==> src/rtl/spike_row_arbiter_if.sv <==
// Handshake and data bundle between a spike source/sink and spike_row_arbiter.
// master drives stimulus and recurrent inputs; slave is the arbiter itself.
interface spike_row_arbiter_if #(
    parameter int NUM_SYNAPSE_ROWS = 2,
    parameter int NUM_COLS         = 2,
    parameter int ADDR_WIDTH       = 6,
    parameter int ROW_W            = (NUM_SYNAPSE_ROWS > 1) ? $clog2(NUM_SYNAPSE_ROWS) : 1
);
    logic                           ext_valid;
    logic                           ext_ready;
    logic [ROW_W-1:0]               ext_row;
    logic [ADDR_WIDTH-1:0]          ext_addr;
    logic [NUM_COLS-1:0]            nrn_spike;
    logic [NUM_COLS*ROW_W-1:0]      route_row;
    logic [NUM_COLS*ADDR_WIDTH-1:0] route_addr;
    logic [NUM_SYNAPSE_ROWS-1:0]    out_row_strobe;
    logic [ADDR_WIDTH-1:0]          out_addr;
    logic [15:0]                    drop_count;
    logic [NUM_COLS-1:0]            pending;

    modport master (
        output ext_valid, ext_row, ext_addr, nrn_spike, route_row, route_addr,
        input  ext_ready, out_row_strobe, out_addr, drop_count, pending
    );

    modport slave (
        input  ext_valid, ext_row, ext_addr, nrn_spike, route_row, route_addr,
        output ext_ready, out_row_strobe, out_addr, drop_count, pending
    );
endinterface

==> src/rtl/spike_row_arbiter.sv <==
// Merges external stimulus spikes and recurrent neuron spikes onto a single
// one-hot synapse-row strobe per cycle, alternating priority on conflicts.
module spike_row_arbiter #(
    parameter int NUM_SYNAPSE_ROWS = 2,
    parameter int NUM_COLS         = 2,
    parameter int ADDR_WIDTH       = 6,
    parameter int ROW_W            = (NUM_SYNAPSE_ROWS > 1) ? $clog2(NUM_SYNAPSE_ROWS) : 1
) (
    input  logic               clk,
    input  logic               reset,
    spike_row_arbiter_if.slave bus
);
    localparam int COL_W = (NUM_COLS > 1) ? $clog2(NUM_COLS) : 1;

    typedef enum logic {
        PRIO_EXT = 1'b0,
        PRIO_REC = 1'b1
    } prio_e;

    prio_e                       r_state;
    prio_e                       w_state_nxt;
    logic [NUM_COLS-1:0]         r_pending;
    logic [NUM_COLS-1:0]         w_pending_nxt;
    logic [NUM_COLS-1:0]         w_lost;
    logic [NUM_SYNAPSE_ROWS-1:0] r_strobe;
    logic [NUM_SYNAPSE_ROWS-1:0] w_strobe_nxt;
    logic [ADDR_WIDTH-1:0]       r_addr;
    logic [ADDR_WIDTH-1:0]       w_addr_nxt;
    logic [15:0]                 r_drop;
    logic [15:0]                 w_drop_nxt;
    logic [16:0]                 w_drop_sum;

    logic                        w_ext_req;
    logic                        w_rec_req;
    logic                        w_grant_ext;
    logic                        w_grant_rec;
    logic                        w_grant_any;
    logic                        w_row_bad;
    logic                        w_clear;
    logic [COL_W-1:0]            w_rec_col;
    logic [ROW_W-1:0]            w_rec_row;
    logic [ROW_W-1:0]            w_gnt_row;
    logic [ADDR_WIDTH-1:0]       w_rec_addr;
    logic [ADDR_WIDTH-1:0]       w_gnt_addr;

    // External requests are masked during reset so ext_ready stays low.
    assign w_ext_req   = bus.ext_valid & reset;
    assign w_rec_req   = |r_pending;
    assign w_grant_any = w_grant_ext | w_grant_rec;

    // NOTE: every signal gets a default before any conditional assignment, so
    // no path through an always_comb can leave a value unassigned (no latch).
    // The scan runs high-to-low so the lowest pending column is the last write.
    always_comb begin
        w_rec_col  = '0;
        w_rec_row  = '0;
        w_rec_addr = '0;
        for (int c = NUM_COLS - 1; c >= 0; c--) begin
            if (r_pending[c]) begin
                w_rec_col  = COL_W'(c);
                w_rec_row  = bus.route_row[c*ROW_W +: ROW_W];
                w_rec_addr = bus.route_addr[c*ADDR_WIDTH +: ADDR_WIDTH];
            end
        end
    end

    // Priority FSM: the state names the winner of the next conflict.
    always_comb begin
        w_state_nxt = r_state;
        w_grant_ext = 1'b0;
        w_grant_rec = 1'b0;
        if (w_ext_req && w_rec_req) begin
            if (r_state == PRIO_EXT) begin
                w_grant_ext = 1'b1;
                w_state_nxt = PRIO_REC;
            end else begin
                w_grant_rec = 1'b1;
                w_state_nxt = PRIO_EXT;
            end
        end else if (w_ext_req) begin
            w_grant_ext = 1'b1;
        end else if (w_rec_req) begin
            w_grant_rec = 1'b1;
        end
    end

    always_comb begin
        w_gnt_row    = w_grant_ext ? bus.ext_row  : w_rec_row;
        w_gnt_addr   = w_grant_ext ? bus.ext_addr : w_rec_addr;
        w_strobe_nxt = '0;
        for (int r = 0; r < NUM_SYNAPSE_ROWS; r++) begin
            w_strobe_nxt[r] = w_grant_any && (w_gnt_row == ROW_W'(r));
        end
        // A granted row with no matching strobe bit is out of range.
        w_row_bad  = w_grant_any && (w_strobe_nxt == '0);
        w_addr_nxt = w_grant_any ? w_gnt_addr : r_addr;
    end

    // A spike landing in the grant cycle re-arms pending; one landing on a
    // pending, ungranted column is lost.
    always_comb begin
        w_pending_nxt = r_pending;
        w_lost        = '0;
        w_clear       = 1'b0;
        w_drop_sum    = 17'(r_drop) + 17'(w_row_bad);
        for (int c = 0; c < NUM_COLS; c++) begin
            w_clear          = w_grant_rec && (w_rec_col == COL_W'(c));
            w_lost[c]        = bus.nrn_spike[c] & r_pending[c] & ~w_clear;
            w_pending_nxt[c] = (r_pending[c] & ~w_clear) | bus.nrn_spike[c];
            w_drop_sum       = w_drop_sum + 17'(w_lost[c]);
        end
        w_drop_nxt = w_drop_sum[16] ? 16'hFFFF : w_drop_sum[15:0];
    end

    // NOTE: registers use non-blocking assignments so each one samples the
    // pre-edge value of everything it reads, independent of statement order.
    always_ff @(posedge clk) begin
        if (!reset) begin
            r_state <= PRIO_EXT;
        end else begin
            r_state <= w_state_nxt;
        end
    end

    always_ff @(posedge clk) begin
        if (!reset) begin
            r_pending <= '0;
            r_strobe  <= '0;
            r_addr    <= '0;
            r_drop    <= '0;
        end else begin
            r_pending <= w_pending_nxt;
            r_strobe  <= w_strobe_nxt;
            r_addr    <= w_addr_nxt;
            r_drop    <= w_drop_nxt;
        end
    end

    assign bus.ext_ready      = w_grant_ext;
    assign bus.out_row_strobe = r_strobe;
    assign bus.out_addr       = r_addr;
    assign bus.drop_count     = r_drop;
    assign bus.pending        = r_pending;
endmodule

==> src/flat_wrapper.sv <==
// flat-port wrapper written by rule: the top's interface ports become plain ports
module spike_row_arbiter_flat 
#(
    parameter int NUM_SYNAPSE_ROWS = 2,
    parameter int NUM_COLS         = 2,
    parameter int ADDR_WIDTH       = 6,
    parameter int ROW_W            = (NUM_SYNAPSE_ROWS > 1) ? $clog2(NUM_SYNAPSE_ROWS) : 1
)
  (clk, reset, bus_ext_valid, bus_ext_row, bus_ext_addr, bus_nrn_spike, bus_route_row, bus_route_addr, bus_ext_ready, bus_out_row_strobe, bus_out_addr, bus_drop_count, bus_pending);
  spike_row_arbiter_if #(.NUM_SYNAPSE_ROWS(NUM_SYNAPSE_ROWS), .NUM_COLS(NUM_COLS), .ADDR_WIDTH(ADDR_WIDTH), .ROW_W(ROW_W)) bus_i ();
  input  logic clk;
  input  logic reset;
  input wire logic [$bits(bus_i.ext_valid)-1:0] bus_ext_valid;
  input wire logic [$bits(bus_i.ext_row)-1:0] bus_ext_row;
  input wire logic [$bits(bus_i.ext_addr)-1:0] bus_ext_addr;
  input wire logic [$bits(bus_i.nrn_spike)-1:0] bus_nrn_spike;
  input wire logic [$bits(bus_i.route_row)-1:0] bus_route_row;
  input wire logic [$bits(bus_i.route_addr)-1:0] bus_route_addr;
  output wire logic [$bits(bus_i.ext_ready)-1:0] bus_ext_ready;
  output wire logic [$bits(bus_i.out_row_strobe)-1:0] bus_out_row_strobe;
  output wire logic [$bits(bus_i.out_addr)-1:0] bus_out_addr;
  output wire logic [$bits(bus_i.drop_count)-1:0] bus_drop_count;
  output wire logic [$bits(bus_i.pending)-1:0] bus_pending;
  assign bus_i.ext_valid = bus_ext_valid;
  assign bus_i.ext_row = bus_ext_row;
  assign bus_i.ext_addr = bus_ext_addr;
  assign bus_i.nrn_spike = bus_nrn_spike;
  assign bus_i.route_row = bus_route_row;
  assign bus_i.route_addr = bus_route_addr;
  assign bus_ext_ready = bus_i.ext_ready;
  assign bus_out_row_strobe = bus_i.out_row_strobe;
  assign bus_out_addr = bus_i.out_addr;
  assign bus_drop_count = bus_i.drop_count;
  assign bus_pending = bus_i.pending;
  spike_row_arbiter #(.NUM_SYNAPSE_ROWS(NUM_SYNAPSE_ROWS), .NUM_COLS(NUM_COLS), .ADDR_WIDTH(ADDR_WIDTH), .ROW_W(ROW_W)) u_core (.clk(clk), .reset(reset), .bus(bus_i));
endmodule
==> config.mk <==
export PLATFORM = ihp-sg13g2
export DESIGN_NAME = spike_row_arbiter_flat
export DESIGN_NICKNAME = d
export VERILOG_FILES = /design/src/rtl/spike_row_arbiter_if.sv /design/src/rtl/spike_row_arbiter.sv /design/src/flat_wrapper.sv
export SDC_FILE = /design/constraint.sdc
export NUM_CORES = 1
export LEC_CHECK = 0
export BUFFER_PORTS_ARGS = -buffer_cell sg13g2_buf_2
export CORE_MARGIN = 20
export CORE_UTILIZATION = 47
export DETAILED_ROUTE_END_ITERATION = 10
export GPL_TIMING_DRIVEN = 0
export HOLD_SLACK_MARGIN = 0.15
export PLACE_DENSITY_LB_ADDON = 0.12
export SYNTH_ARGS = -nofsm -noshare
export SYNTH_HDL_FRONTEND = slang
export SYNTH_SLANG_ARGS = --single-unit
==> constraint.sdc <==
create_clock -name clk -period 1.2 [get_ports clk]
set_clock_uncertainty 0.1 [all_clocks]
set_input_delay 0.06 -clock clk [delete_from_list [all_inputs] [get_ports clk]]
set_output_delay 0.06 -clock clk [all_outputs]
set_load 0.1 [all_outputs]
[Word level (Yosys, flattened, before mapping)]
Index checks and enable logic that the tools add are counted.
Operators by class
  add/subtract/negate cells: 3
  multiplexer cells: 16
  bitwise gates (word level): 14
  reduce and logical (&&, ||, !) cells: 8
Operator list (count)
  adder 17 x 1 -> 17 bit: 2
  2-to-1 mux 6 bit: 3
  adder 16 x 1 -> 17 bit: 1
  2-to-1 mux 16 bit: 1
  2-to-1 mux 1 bit: 12
  bitwise AND 1 bit: 7
  logical AND 1 bit: 6
  NOT 1 bit: 4
  OR 1 bit: 3
  logical NOT 2 bit: 1
  OR reduction 2 bit: 1
Word-level totals
  flip-flop bits (word level): 27
  input port bits: 26
  output and inout bits: 27
  logic and storage cells: 46

[Logic depth before layout (Yosys ltp)]
Gate-level depths: netlist of run 1.
  depth in word-level cells: 12
  mapped depth: 8
  depth with buffers taken out: 5

[Least setup slack after synthesis of run 1]
No wires, ideal clock.
  path type: register to register
  from: reg u_core.r_pending[1], in the netlist u_core.bus.pending[1]
  to: reg u_core.r_addr[3], in the netlist u_core.bus.out_addr[3]
  library setup time: 0.124 ns
  data arrival time: 1.600 ns
  data required time: 0.976 ns
  path slack: -0.624 ns
  stages on the path, launching flop included: 9
  path buffers: 3
  clock period less this slack: 1.824 ns
  cell sequence: dfrbpq_1 -> buf_2 -> o21ai_1 -> and3_1 -> buf_1 -> buf_1 -> nor2_1 -> a221oi_1 -> nor2_1
On the way
  elaborated cells on any way between the ends: 10
  classes of those cells: 7 x mux; 1 x bitwise; 2 x reduce/logical
RTL lines
  start, declared: RTL line spike_row_arbiter.sv:22  | logic [NUM_COLS-1:0] r_pending;
  start signal, assigned: RTL line spike_row_arbiter.sv:132  | r_pending <= w_pending_nxt;
  OR reduction 2 bit (*): RTL line spike_row_arbiter.sv:48  | assign w_rec_req = |r_pending;
  logical AND 1 bit (*): RTL line spike_row_arbiter.sv:72  | if (w_ext_req && w_rec_req) begin
  2-to-1 mux 1 bit (*): RTL line spike_row_arbiter.sv:72
  via bus_ext_ready: RTL line flat_wrapper.sv:19  | output wire logic [$bits(bus_i.ext_ready)-1:0] bus_ext_ready;
  2-to-1 mux 6 bit or OR 1 bit (tied branches): RTL line spike_row_arbiter.sv:89, spike_row_arbiter.sv:49
  end signal, assigned: RTL line spike_row_arbiter.sv:134  | r_addr <= w_addr_nxt;
  end, declared: RTL line spike_row_arbiter.sv:27  | logic [ADDR_WIDTH-1:0] r_addr;
Mark *: on every way through the listed nets, which the timed path passes. The rest lies on a longest branch.
A chain may end at the register's enable or synchronous reset.

[Worst setup path after layout of run 1]
  from: reg u_core.r_state
  to: reg u_core.r_drop[15], in the netlist u_core.bus.drop_count[15]
On the way
  cells in the longest elaborated chain, start to end: 11
  elaborated cells on any way between the ends: 21
  classes of those cells: 3 x add/sub; 6 x mux; 6 x bitwise; 6 x reduce/logical
Ends and longest elaborated chain
  start, declared: RTL line spike_row_arbiter.sv:20  | prio_e r_state;
  start signal, assigned: RTL line spike_row_arbiter.sv:121  | r_state <= w_state_nxt;
  2-to-1 mux 1 bit: RTL line spike_row_arbiter.sv:73  | if (r_state == PRIO_EXT) begin
  2-to-1 mux 1 bit: RTL line spike_row_arbiter.sv:72
  2-to-1 mux 1 bit: RTL line spike_row_arbiter.sv:88  | w_gnt_row = w_grant_ext ? bus.ext_row : w_rec_row;
  NOT 1 bit: RTL line spike_row_arbiter.sv:92  | w_strobe_nxt[r] = w_grant_any && (w_gnt_row == ROW_W'(r));
  logical AND 1 bit: RTL line spike_row_arbiter.sv:92
  logical NOT 2 bit: RTL line spike_row_arbiter.sv:95  | w_row_bad = w_grant_any && (w_strobe_nxt == '0);
  logical AND 1 bit: RTL line spike_row_arbiter.sv:95
  adder 16 x 1 -> 17 bit: RTL line spike_row_arbiter.sv:105  | w_drop_sum = 17'(r_drop) + 17'(w_row_bad);
  adder 17 x 1 -> 17 bit: RTL line spike_row_arbiter.sv:110  | w_drop_sum = w_drop_sum + 17'(w_lost[c]);
  adder 17 x 1 -> 17 bit (*): RTL line spike_row_arbiter.sv:110
  2-to-1 mux 16 bit (*): RTL line spike_row_arbiter.sv:112  | w_drop_nxt = w_drop_sum[16] ? 16'hFFFF : w_drop_sum[15:0];
  end signal, assigned: RTL line spike_row_arbiter.sv:135  | r_drop <= w_drop_nxt;
  end, declared: RTL line spike_row_arbiter.sv:29  | logic [15:0] r_drop;
Every way passes the cells marked *; elsewhere a longest branch is shown, timed or not.

==> reports/qor.yml, run 1 <==
synth.top_cells.by_area: "dfrbpq_1 (49%), a221oi_1 (4.8%), a21oi_1 (4.7%)"
drc: 0
die_h_um: 116
final_area_um2: 4690
antenna_found_initial: 0
metal3_length_um: 3310
peakVddDrop_uv: 3920
regToRegSetupSlack_ns: -0.34
fillers: 154
yosys_warnings: 1
r2r_end: "u_core.bus.drop_count[15]$_SDFF_PN0_"
tapCellCount: 0
maxSlewViolCount: 0
gp_congestion: 0.519
hold_viol: 0
start_util_pct: 50.0
yosysTopAreaCell: "dfrbpq_1"
synth_top_area_share_pct: 48.6
grt_overflow: 0
dr_wl_metal4_um: 895
p_leak_uw: 0.101
arrival_ns: 1.49
seq_area_frac_synth_pct: 48.6
syn_inst: 168
core_area_um2: 5450
power_uw: 2040
netlist_area_um2: 2720
end_kind: "flop"
diodes: 0
fin_crit_sh_pct: 128
combPwrFrac_pct: 20.5
switchingPower_uw: 430
violations: "negative setup slack"
r2r_start: "u_core.r_state$_SDFFE_PN0P_"
grt_max_degree: 9
cp.required_ns: 1.15
cp-start-kind: "flop"
grt_pass1_vias: 1722
cts_max_path_buffers: 2
layout.cells.most_common: "buf_2"
gr-usage-all-layers_pct: 7.67
r2r_cells: 9
worst_pin_slew_ns: 0.256
crit_end: "u_core.bus.drop_count[15]$_SDFF_PN0_"
firstDrtPassIters: 4
status: "finished with violations"
setup_violations: 25
viasPerCell: 6.04
power_density_nw_per_um2: 436
fin_crit_ns: 1.54
ios: 53
wirelength_metal2_um: 4850
first_iter_violations: 110
clkPwrFrac_pct: 17.6
hpwlAfterDp_um: 4740
die_x_um: 116
num_vias: 1952
routedWlPerCell_um: 28.1
power_switching_share_pct: 21.0
cellInternalPower_uw: 1610
rsz0062_at_grt: "yes"
criticalPathCategory: "flop to flop"
cts_sinks: 27
power.share.sequential_pct: 61.9
final_net_count: 348
hp-class: "primary input to flop"
cts_root_buf: "buf_4"
ys_types: 29
fmax_mhz: 650
cts_buffers: 5
crit_fanout: 5
setup_ws_ns: -0.338
drt-total-wl_um: 9060
crit_start: "u_core.r_state$_SDFFE_PN0P_"
die-area_um2: 13500
portBuffers: 51
post_dp_cell_area_um2: 3500
ant_nets: 0
clkTransAtPathRegs_ns: 0.05
slew_headroom_pct: 89.8
drv_cap: 0
area_growth_syn_to_layout_pct: 72.2
insertion_delay_ns: 0.19
cts_tree: "done"
drive_above_1_share_pct: 33.7
synth-seq-cells: 27
syn_avg_cell_area_um2: 16.2
fanout_violations: 0
mostFrequentLayoutCells: "buf_2 (58), buf_1 (35), tiehi (27), dlygate4sd3_1 (26), dfrbpq_1 (20)"
grt_pass1_wl_um: 11600
rows: 19
cts_max_level: 2
[cell families (layout without fill, tap and decap cells)]
family	after synthesis	in the layout	share of synthesized area (%)
simple gates	66	66	22.4
flops	27	27	48.6
compound gates	43	43	17.1
other cells	1	27	0.267
xor+xnor	9	9	4.80
buf+inv	22	151	6.80
[layout make-up]
cell class	instances	area [um^2]	share of cell area (%)
Buffer	12	194	4.14
Clock buffer	7	87.1	1.86
Clock inverter	1	5.44	0.116
Inverter	10	59.9	1.28
Multi-Input combinational cell	118	1320	28.2
Sequential cell	27	1340	28.5
Tie cell	27	196	4.18
Timing Repair Buffer	121	1490	31.7
[layer usage]
metal   vias up  part of all wire (%)  GRT usage [%]
Metal1      908                     -              -
Metal2      915                    53           21.9
Metal3      125                    37           9.87
Metal4        4                   9.9          0.595
Metal5        -                  0.14              0
[cell usage after synthesis]
master    count
dfrbpq_1     27
o21ai_1       9
buf_2         3
and4_1        2
nand3b_1      2
xor2_1        1
nand4_1       7
and4_2        1
buf_1         7
and2_1        5
nor2b_1       2
nor4_1        2
inv_4         1
a21oi_1      14
buf_8         2
tiehi         1
a22oi_1       8
nor3_1        7
a21o_2        1
xnor2_1       8
or4_1         1
nand3_1       7
nand2_1      10
nor2_1       16
a221oi_1      9
a21o_1        2
or2_1         1
inv_1         9
and3_1        3
[through the flow]
stage	setup TNS (ns)	utilization, %	setup slack, ns	instances	hold slack (ns)
finish	-4.85	86.0	-0.338	323	0.182
global route	-6.34	86.0	-0.405	323	0.185
CTS	-2.77	80.5	-0.209	310	-0.0867
detailed placement	-6.32	64.2	-0.472	251	0.124
global placement	-3.88	63.4	-0.316	245	0.143
floorplan	-4.39	-	-0.324	194	0.0634
[critical path, stage by stage, from the launching register on]
cell and delay, ns:
dfrbpq_2 0.20, nand3b_1 0.15, a21o_2 0.20, a221oi_1 0.18, buf_2 0.14, buf_8 0.08
buf_16 0.06, buf_8 0.07, nand3_1 0.10, a21oi_1 0.11
[flip-flops by register name (all words and copies together) (netlist names)]
register,cells
u_core.r_state,1
u_core.bus.out_row_strobe,2
u_core.bus.out_addr,6
u_core.bus.drop_count,16
u_core.bus.pending,2
[how the worst min path moves through the flow]
| stage | from | end | cells past startpoint |
|---|---|---|---|
| after floorplan | bus_nrn_spike[1] | u_core.bus.pending[1]$_SDFF_PN0_ | 2 |
| after global placement | reset | u_core.bus.out_row_strobe[1]$_SDFF_PN0_ | 2 |
| after detailed placement | reset | u_core.bus.out_row_strobe[1]$_SDFF_PN0_ | 2 |
| after CTS | reset | u_core.bus.out_row_strobe[1]$_SDFF_PN0_ | 2 |
| after global routing | reset | u_core.bus.drop_count[11]$_SDFF_PN0_ | 4 |
| final | reset | u_core.bus.drop_count[11]$_SDFF_PN0_ | 4 |
[repair_timing]
item                                    CTS  global route
setup buffers                            25            13
resized for setup                        21            25
pin swaps                                12            19
hold buffers                             26             1
endpoints found under the hold margin    13             2
endpoints found under the setup margin   24            26
[power by group through the flow]
| stage | logic, uW | registers (uW) | clock network, uW |
|---|---|---|---|
| 2_1_floorplan | 102 | 1370 | 0 |
| 3_3_place_gp | 263 | 1280 | 0 |
| 3_5_place_dp | 269 | 1280 | 0 |
| 4_1_cts | 352 | 1260 | 370 |
| 5_1_grt | 439 | 1260 | 397 |
| 6_report | 419 | 1260 | 361 |
Note: power is estimated with default switching activity, not from simulation.
==> inputs of run 2 (changes only) <==
--- a/config.mk
+++ b/config.mk
@@ -7,7 +7,7 @@
 export LEC_CHECK = 0
 export BUFFER_PORTS_ARGS = -buffer_cell sg13g2_buf_2
 export CORE_MARGIN = 20
-export CORE_UTILIZATION = 47
+export CORE_UTILIZATION = 55
 export DETAILED_ROUTE_END_ITERATION = 10
 export GPL_TIMING_DRIVEN = 0
 export HOLD_SLACK_MARGIN = 0.15
==> constraint.sdc (replaced) <==
create_clock -name clk -period 1.85 [get_ports clk]
set_clock_uncertainty 0.1 [all_clocks]
set_input_delay 0.0925 -clock clk [delete_from_list [all_inputs] [get_ports clk]]
set_output_delay 0.0925 -clock clk [all_outputs]
set_load 0.1 [all_outputs]
==> run 2 against run 1 <==
Net effect: the flow now finishes without violations; utilization decreased by 0.67 points; sequential share of layout area is 5.9 points higher; combinational power is 50% lower; die area shrank 9.7%; sequential power down 35%; critical path depth grew 1; worst setup slack improved by 0.41 ns; clock power is 39% lower; largest cell class is now sequential cells.
==> reports/qor.yml, run 2 (synthesis results as in run 1) <==
area_growth_syn_to_layout_pct: 41.3
worstHoldEndpoint: "u_core.bus.drop_count[5]$_SDFF_PN0_"
fanout_violations: 0  # unchanged
die_x_um: 110  # -5.0%
firstDrtPassIters: 4  # unchanged
hold_viol: 0  # unchanged
r2r_end: "u_core.bus.out_addr[0]$_SDFFE_PN0P_"
final_net_count: 304  # -13%
critPathSlowestCell: "dlygate4sd3_1"
setup_violations: 0  # -100%
die_h_um: 110  # -5.0%
mostFrequentLayoutCells: "buf_2 (54), dfrbpq_1 (27), tiehi (27), dlygate4sd3_1 (21), nor2_1 (16)"
fmax_mhz: 563
cts_buffers: 5  # unchanged
drt-total-wl_um: 6500  # -28%
largest_reg_flops: 16  # unchanged
hp-class: "primary input to flop"
postCtsSetupBuffers: 0  # -100%
die-area_um2: 12200  # -9.7%
gr-usage-all-layers_pct: 7.45  # -0.23 points
routedWlPerCell_um: 23.5  # -16%
multi_input_area_um2: 1210  # -8.2%
viasPerCell: 5.85  # -3.2%
status: "finished clean"
slowest_delay_ns: 0.35  # +0.15 ns
cts_max_level: 2  # unchanged
final_area_um2: 3840  # -18%
first_iter_violations: 167  # +52%
post_dp_cell_area_um2: 3420  # -2.3%
cp_num_buf_inv: 5  # +1
cp.required_ns: 1.80  # +0.65 ns
regToRegSetupSlack_ns: 0.11  # +0.45 ns
cp_top_family: "buffers and inverters"
layout.cells.most_common: "buf_2"
power_density_nw_per_um2: 325  # -25%
grt_max_degree: 9  # unchanged
slew_headroom_pct: 88.2  # -1.6 points
drive_above_1_share_pct: 23.8  # -9.9 points
drv_cap: 0  # unchanged
drc: 0  # unchanged
diodes: 0  # unchanged
rsz0062_at_grt: "no"
fillers: 152  # -1.3%
r2r_start: "u_core.bus.pending[1]$_SDFF_PN0_"
cts_max_path_buffers: 2  # unchanged
core_area_um2: 4500  # -17%
num_vias: 1620  # -17%
ff_latch_area_um2: 1320  # -0.95%
rows: 17  # -2
start_util_pct: 60.4  # +10 points
holdPathStages: 4  # unchanged
clkTransAtPathRegs_ns: 0.05  # about the same
fin_crit_ns: 1.77
ios: 53  # unchanged
cp-start-kind: "primary input"
worst_pin_slew_ns: 0.297  # +0.0410 ns
antenna_found_initial: 0  # unchanged
portBuffers: 51  # unchanged
r2r_cells: 8  # -1
arrival_ns: 1.72  # +0.23 ns
grt_overflow: 0  # unchanged
insertion_delay_ns: 0.19  # about the same
crit_chain: "dlygate4sd3_1 -> buf_2 -> nor2b_1 -> nand4_1 -> a221oi_1 -> buf_2 -> buf_8 -> buf_1 -> nand3_1 -> a221oi_1"
p_leak_uw: 0.0737  # -27%
grt_pass1_wl_um: 10100  # -13%
gp_congestion: 0.495  # -4.6%
cts_root_buf: "buf_4"
peakVddDrop_uv: 2850  # -27%
grt_pass1_vias: 1514  # -12%
criticalPathCategory: "primary input to flop"
cts_tree: "done"
cts_sinks: 27  # unchanged
crit_fanout: 8  # +3
tapCellCount: 0  # unchanged
end_kind: "flop"
hpwlAfterDp_um: 4670  # -1.4%
tns_ns: 0  # +4.85 ns
ant_nets: 0  # unchanged
fin_crit_sh_pct: 95.9
maxSlewViolCount: 0  # unchanged
hp-start: "reset"
## run 2: report_power, final
group / internal [uW] / switching, uW
combinational: 82.7 / 128
sequential: 811 / 9.38
clock: 102 / 118
## run 2: final cells by class
cell class	count	share of cell area (%)
flip-flops and latches	27	34.4
multi-input cells	118	31.6
repair buffers	78	22.3
tie cells	27	5.10
plain buffers	11	3.07
clock buffers	5	1.89
inverters	10	1.56
clock inverters	1	0.142
## run 2: worst min-delay path: stages
cell	delay [ns]
buf_8	0.06
buf_1	0.15
inv_4	0.07
o21ai_1	0.07
## run 2: worst max path at each step
stage                                                      end  slack (ns)                           startpoint  cells after the start
final                     u_core.bus.drop_count[13]$_SDFF_PN0_        0.08                        bus_ext_valid                     10
after global routing       u_core.bus.out_addr[4]$_SDFFE_PN0P_       0.009     u_core.bus.pending[1]$_SDFF_PN0_                      9
after CTS                  u_core.bus.out_addr[0]$_SDFFE_PN0P_        0.06     u_core.bus.pending[0]$_SDFF_PN0_                      6
after detailed placement  u_core.bus.drop_count[13]$_SDFF_PN0_        0.18                                reset                     10
after global placement     u_core.bus.drop_count[3]$_SDFF_PN0_        0.31  u_core.bus.drop_count[2]$_SDFF_PN0_                      6
after floorplan            u_core.bus.out_addr[3]$_SDFFE_PN0P_        0.03     u_core.bus.pending[1]$_SDFF_PN0_                      8
## run 2: stage by stage
| stage | setup slack (ns) | util [%] | total power (uW) | cells | hold WS, ns |
|---|---|---|---|---|---|
| 2_1_floorplan | 0.0262 | - | 945 | 194 | 0.0958 |
| 3_3_place_gp | 0.314 | 74.9 | 989 | 245 | 0.169 |
| 3_5_place_dp | 0.179 | 75.9 | 994 | 251 | 0.179 |
| 4_1_cts | 0.0565 | 85.2 | 1250 | 278 | 0.176 |
| 5_1_grt | 0.00858 | 85.4 | 1290 | 277 | 0.198 |
| 6_report | 0.0750 | 85.4 | 1250 | 277 | 0.178 |
## run 2: timing repair
item,CTS,global route
hold buffers,21,0
gates resized for setup,0,3
setup endpoints to repair,0,6
endpoints found under the hold margin,12,0
## run 2: per-layer routing
layer | track usage, % | wire (um) | up-vias | share of wire [%]
Metal5 | 0 | 12 | - | 0.18
Metal4 | 0.314 | 574 | 2 | 8.8
Metal3 | 9.36 | 2330 | 99 | 36
Metal2 | 21.8 | 3580 | 702 | 55
Metal1 | - | - | 817 | -
==> inputs of run 3 (changes only) <==
--- a/config.mk
+++ b/config.mk
@@ -12,6 +12,7 @@
 export GPL_TIMING_DRIVEN = 0
 export HOLD_SLACK_MARGIN = 0.15
 export PLACE_DENSITY_LB_ADDON = 0.12
+export SETUP_SLACK_MARGIN = 0.4
 export SYNTH_ARGS = -nofsm -noshare
 export SYNTH_HDL_FRONTEND = slang
 export SYNTH_SLANG_ARGS = --single-unit
==> run 3 against run 2 <==
Net effect: worst setup slack better by 0.15 ns; critical path depth down 3; total power up 7.5%; sequential share of layout area down 4.0 points; global-route usage up 3.1 points; sequential power about the same; combinational power up 21%; highest routed layer unchanged.
==> reports/qor.yml, run 3 (synthesis results as in run 1) <==
status: "finished clean"
hp-class: "primary input to flop"
hpwlAfterDp_um: 5080  # +8.7%
clkPwrFrac_pct: 19.9  # +2.3 points
crit_chain: "nand3b_1 -> or4_1 -> a221oi_1 -> buf_2 -> buf_8 -> nand3_1 -> a221oi_1"
portBuffers: 51  # unchanged
cts_max_level: 2  # unchanged
cp-start-kind: "flop"
slowest_delay_ns: 0.25  # -0.10 ns
clkTransAtPathRegs_ns: 0.07  # +0.02 ns
cts_root_buf: "buf_4"
switchingPower_uw: 323  # +26%
power_switching_share_pct: 24.0  # +3.6 points
insertion_delay_ns: 0.22  # +0.03 ns
peakVddDrop_uv: 6080  # +110%
fin_crit_ns: 1.63  # -0.149 ns
hold_viol: 0  # unchanged
tapCellCount: 0  # unchanged
arrival_ns: 1.57  # -0.15 ns
multi_input_area_um2: 1250  # +3.0%
critPathSlowestCell: "or4_1"
cp.required_ns: 1.79  # about the same
gr-usage-all-layers_pct: 10.6  # +3.1 points
worst_pin_slew_ns: 0.342  # +0.0452 ns
cts_tree: "done"
start_util_pct: 60.4  # unchanged
slew_headroom_pct: 86.4  # -1.8 points
antenna_found_initial: 0  # unchanged
die_h_um: 110  # unchanged
diodes: 0  # unchanged
rsz0062_at_grt: "yes"
ant_nets: 0  # unchanged
final_net_count: 342  # +13%
criticalPathCategory: "flop to flop"
maxSlewViolCount: 0  # unchanged
tns_ns: 0  # unchanged
ios: 53  # unchanged
mostFrequentLayoutCells: "buf_2 (58), buf_1 (34), dlygate4sd3_1 (27), tiehi (27), dfrbpq_1 (20)"
instances_no_fill: 317  # +14%
cts_max_path_buffers: 2  # unchanged
core_area_um2: 4500  # unchanged
crit_fanout: 5  # -3
gp_congestion: 0.517  # +4.4%
num_vias: 2247  # +39%
critPathMostFrequentCell: "a221oi_1"
cts_buffers: 5  # unchanged
p_leak_uw: 0.0650  # -12%
grt_pass1_vias: 1919  # +27%
final_area_um2: 4390  # +14%
firstDrtPassIters: 4  # unchanged
ff_latch_area_um2: 1340  # +0.96%
power_uw: 1340  # +7.5%
combPwrFrac_pct: 18.9  # +2.1 points
fillers: 46  # -70%
grt_max_degree: 9  # unchanged
grt_overflow: 0  # unchanged
largest_reg_flops: 16  # unchanged
fin_crit_sh_pct: 87.9  # -8.1 points
drive_above_1_share_pct: 28.1  # +4.2 points
fmax_mhz: 615  # +9.2%
layout.cells.most_common: "buf_2"
power.share.sequential_pct: 61.2  # -4.4 points
power_density_nw_per_um2: 306  # -6.0%
post_dp_cell_area_um2: 3430  # +0.53%
rows: 17  # unchanged
area_growth_syn_to_layout_pct: 61.5
drt-total-wl_um: 12000  # +84%
routedWlPerCell_um: 37.8  # +61%
first_iter_violations: 357  # +110%
regToRegSetupSlack_ns: 0.22  # +0.11 ns
die_x_um: 110  # unchanged
fanout_violations: 0  # unchanged
drv_cap: 0  # unchanged
dp.cells: 251  # unchanged
cts_sinks: 27  # unchanged
drc: 0  # unchanged
viasPerCell: 7.09  # +21%
grt_pass1_wl_um: 14200  # +40%
die-area_um2: 12200  # unchanged
setup_violations: 0  # unchanged
cellInternalPower_uw: 1020  # +2.6%
end_kind: "flop"
-- run 3: cell types whose count changed in the layout (fill, tap and decap cells not counted), sizes merged --
cell         previous run  this run
buf                    73       107
dlygate4sd3            21        27
-- run 3: what timing repair did --
| item | 4_1_cts | 5_1_grt |
|---|---|---|
| gates resized for setup | 10 | 18 |
| endpoints found under the hold margin | 12 | 0 |
| setup buffers | 18 | 13 |
| hold buffers | 27 | 0 |
| setup endpoints to repair | 14 | 20 |
| pin swaps | 7 | 13 |
-- run 3: per-layer routing --
layer   share of wire [%]  track usage (%)  wire length (um)
Metal4                 22             1.92              2600
Metal5               0.46                0                55
Metal3                 33             12.5              3920
Metal2                 45             30.5              5410
-- run 3: through the flow --
| step | worst slack [ns] | utilization (%) | hold slack, ns |
|---|---|---|---|
| 2_1_floorplan | 0.326 | - | 0.0959 |
| 3_3_place_gp | 0.361 | 75.3 | 0.169 |
| 3_5_place_dp | 0.131 | 76.3 | 0.153 |
| 4_1_cts | 0.401 | 92.4 | 0.162 |
| 5_1_grt | 0.180 | 97.6 | 0.176 |
| 6_report | 0.224 | 97.6 | 0.180 |
-- run 3: worst max-delay path: cells and delay by family, from the launching register on --
kind            cells  cell delay (ns)
simple gates        3             0.51
compound gates      2             0.39
flops               1             0.23
buf+inv             2             0.23
-- run 3: power by group through the flow --
stage / sequential (uW) / combinational, uW / clock [uW]
floorplan: 890 / 57.4 / 0
global route: 822 / 262 / 281
CTS: 819 / 211 / 248
detailed placement: 831 / 166 / 0
finish: 822 / 254 / 267
global placement: 830 / 160 / 0
-- run 3: layout make-up --
type | count | area share [%]
tie cells | 27 | 4.46
clock buffers | 7 | 1.98
repair buffers | 115 | 29.5
clock inverters | 1 | 0.124
inverters | 10 | 1.36
multi-input cells | 118 | 28.4
plain buffers | 12 | 3.72
flip-flops and latches | 27 | 30.4
-- run 3: worst paths after layout --
check	start	to	depth (start not counted)
setup / recovery	u_core.bus.pending[0]$_SDFF_PN0_	u_core.bus.drop_count[7]$_SDFF_PN0_	7
setup reg to reg	u_core.bus.pending[0]$_SDFF_PN0_	u_core.bus.drop_count[7]$_SDFF_PN0_	7
hold / removal	bus_ext_valid	u_core.bus.out_row_strobe[0]$_SDFF_PN0_	4
hold reg to reg	u_core.bus.drop_count[12]$_SDFF_PN0_	u_core.bus.drop_count[12]$_SDFF_PN0_	2
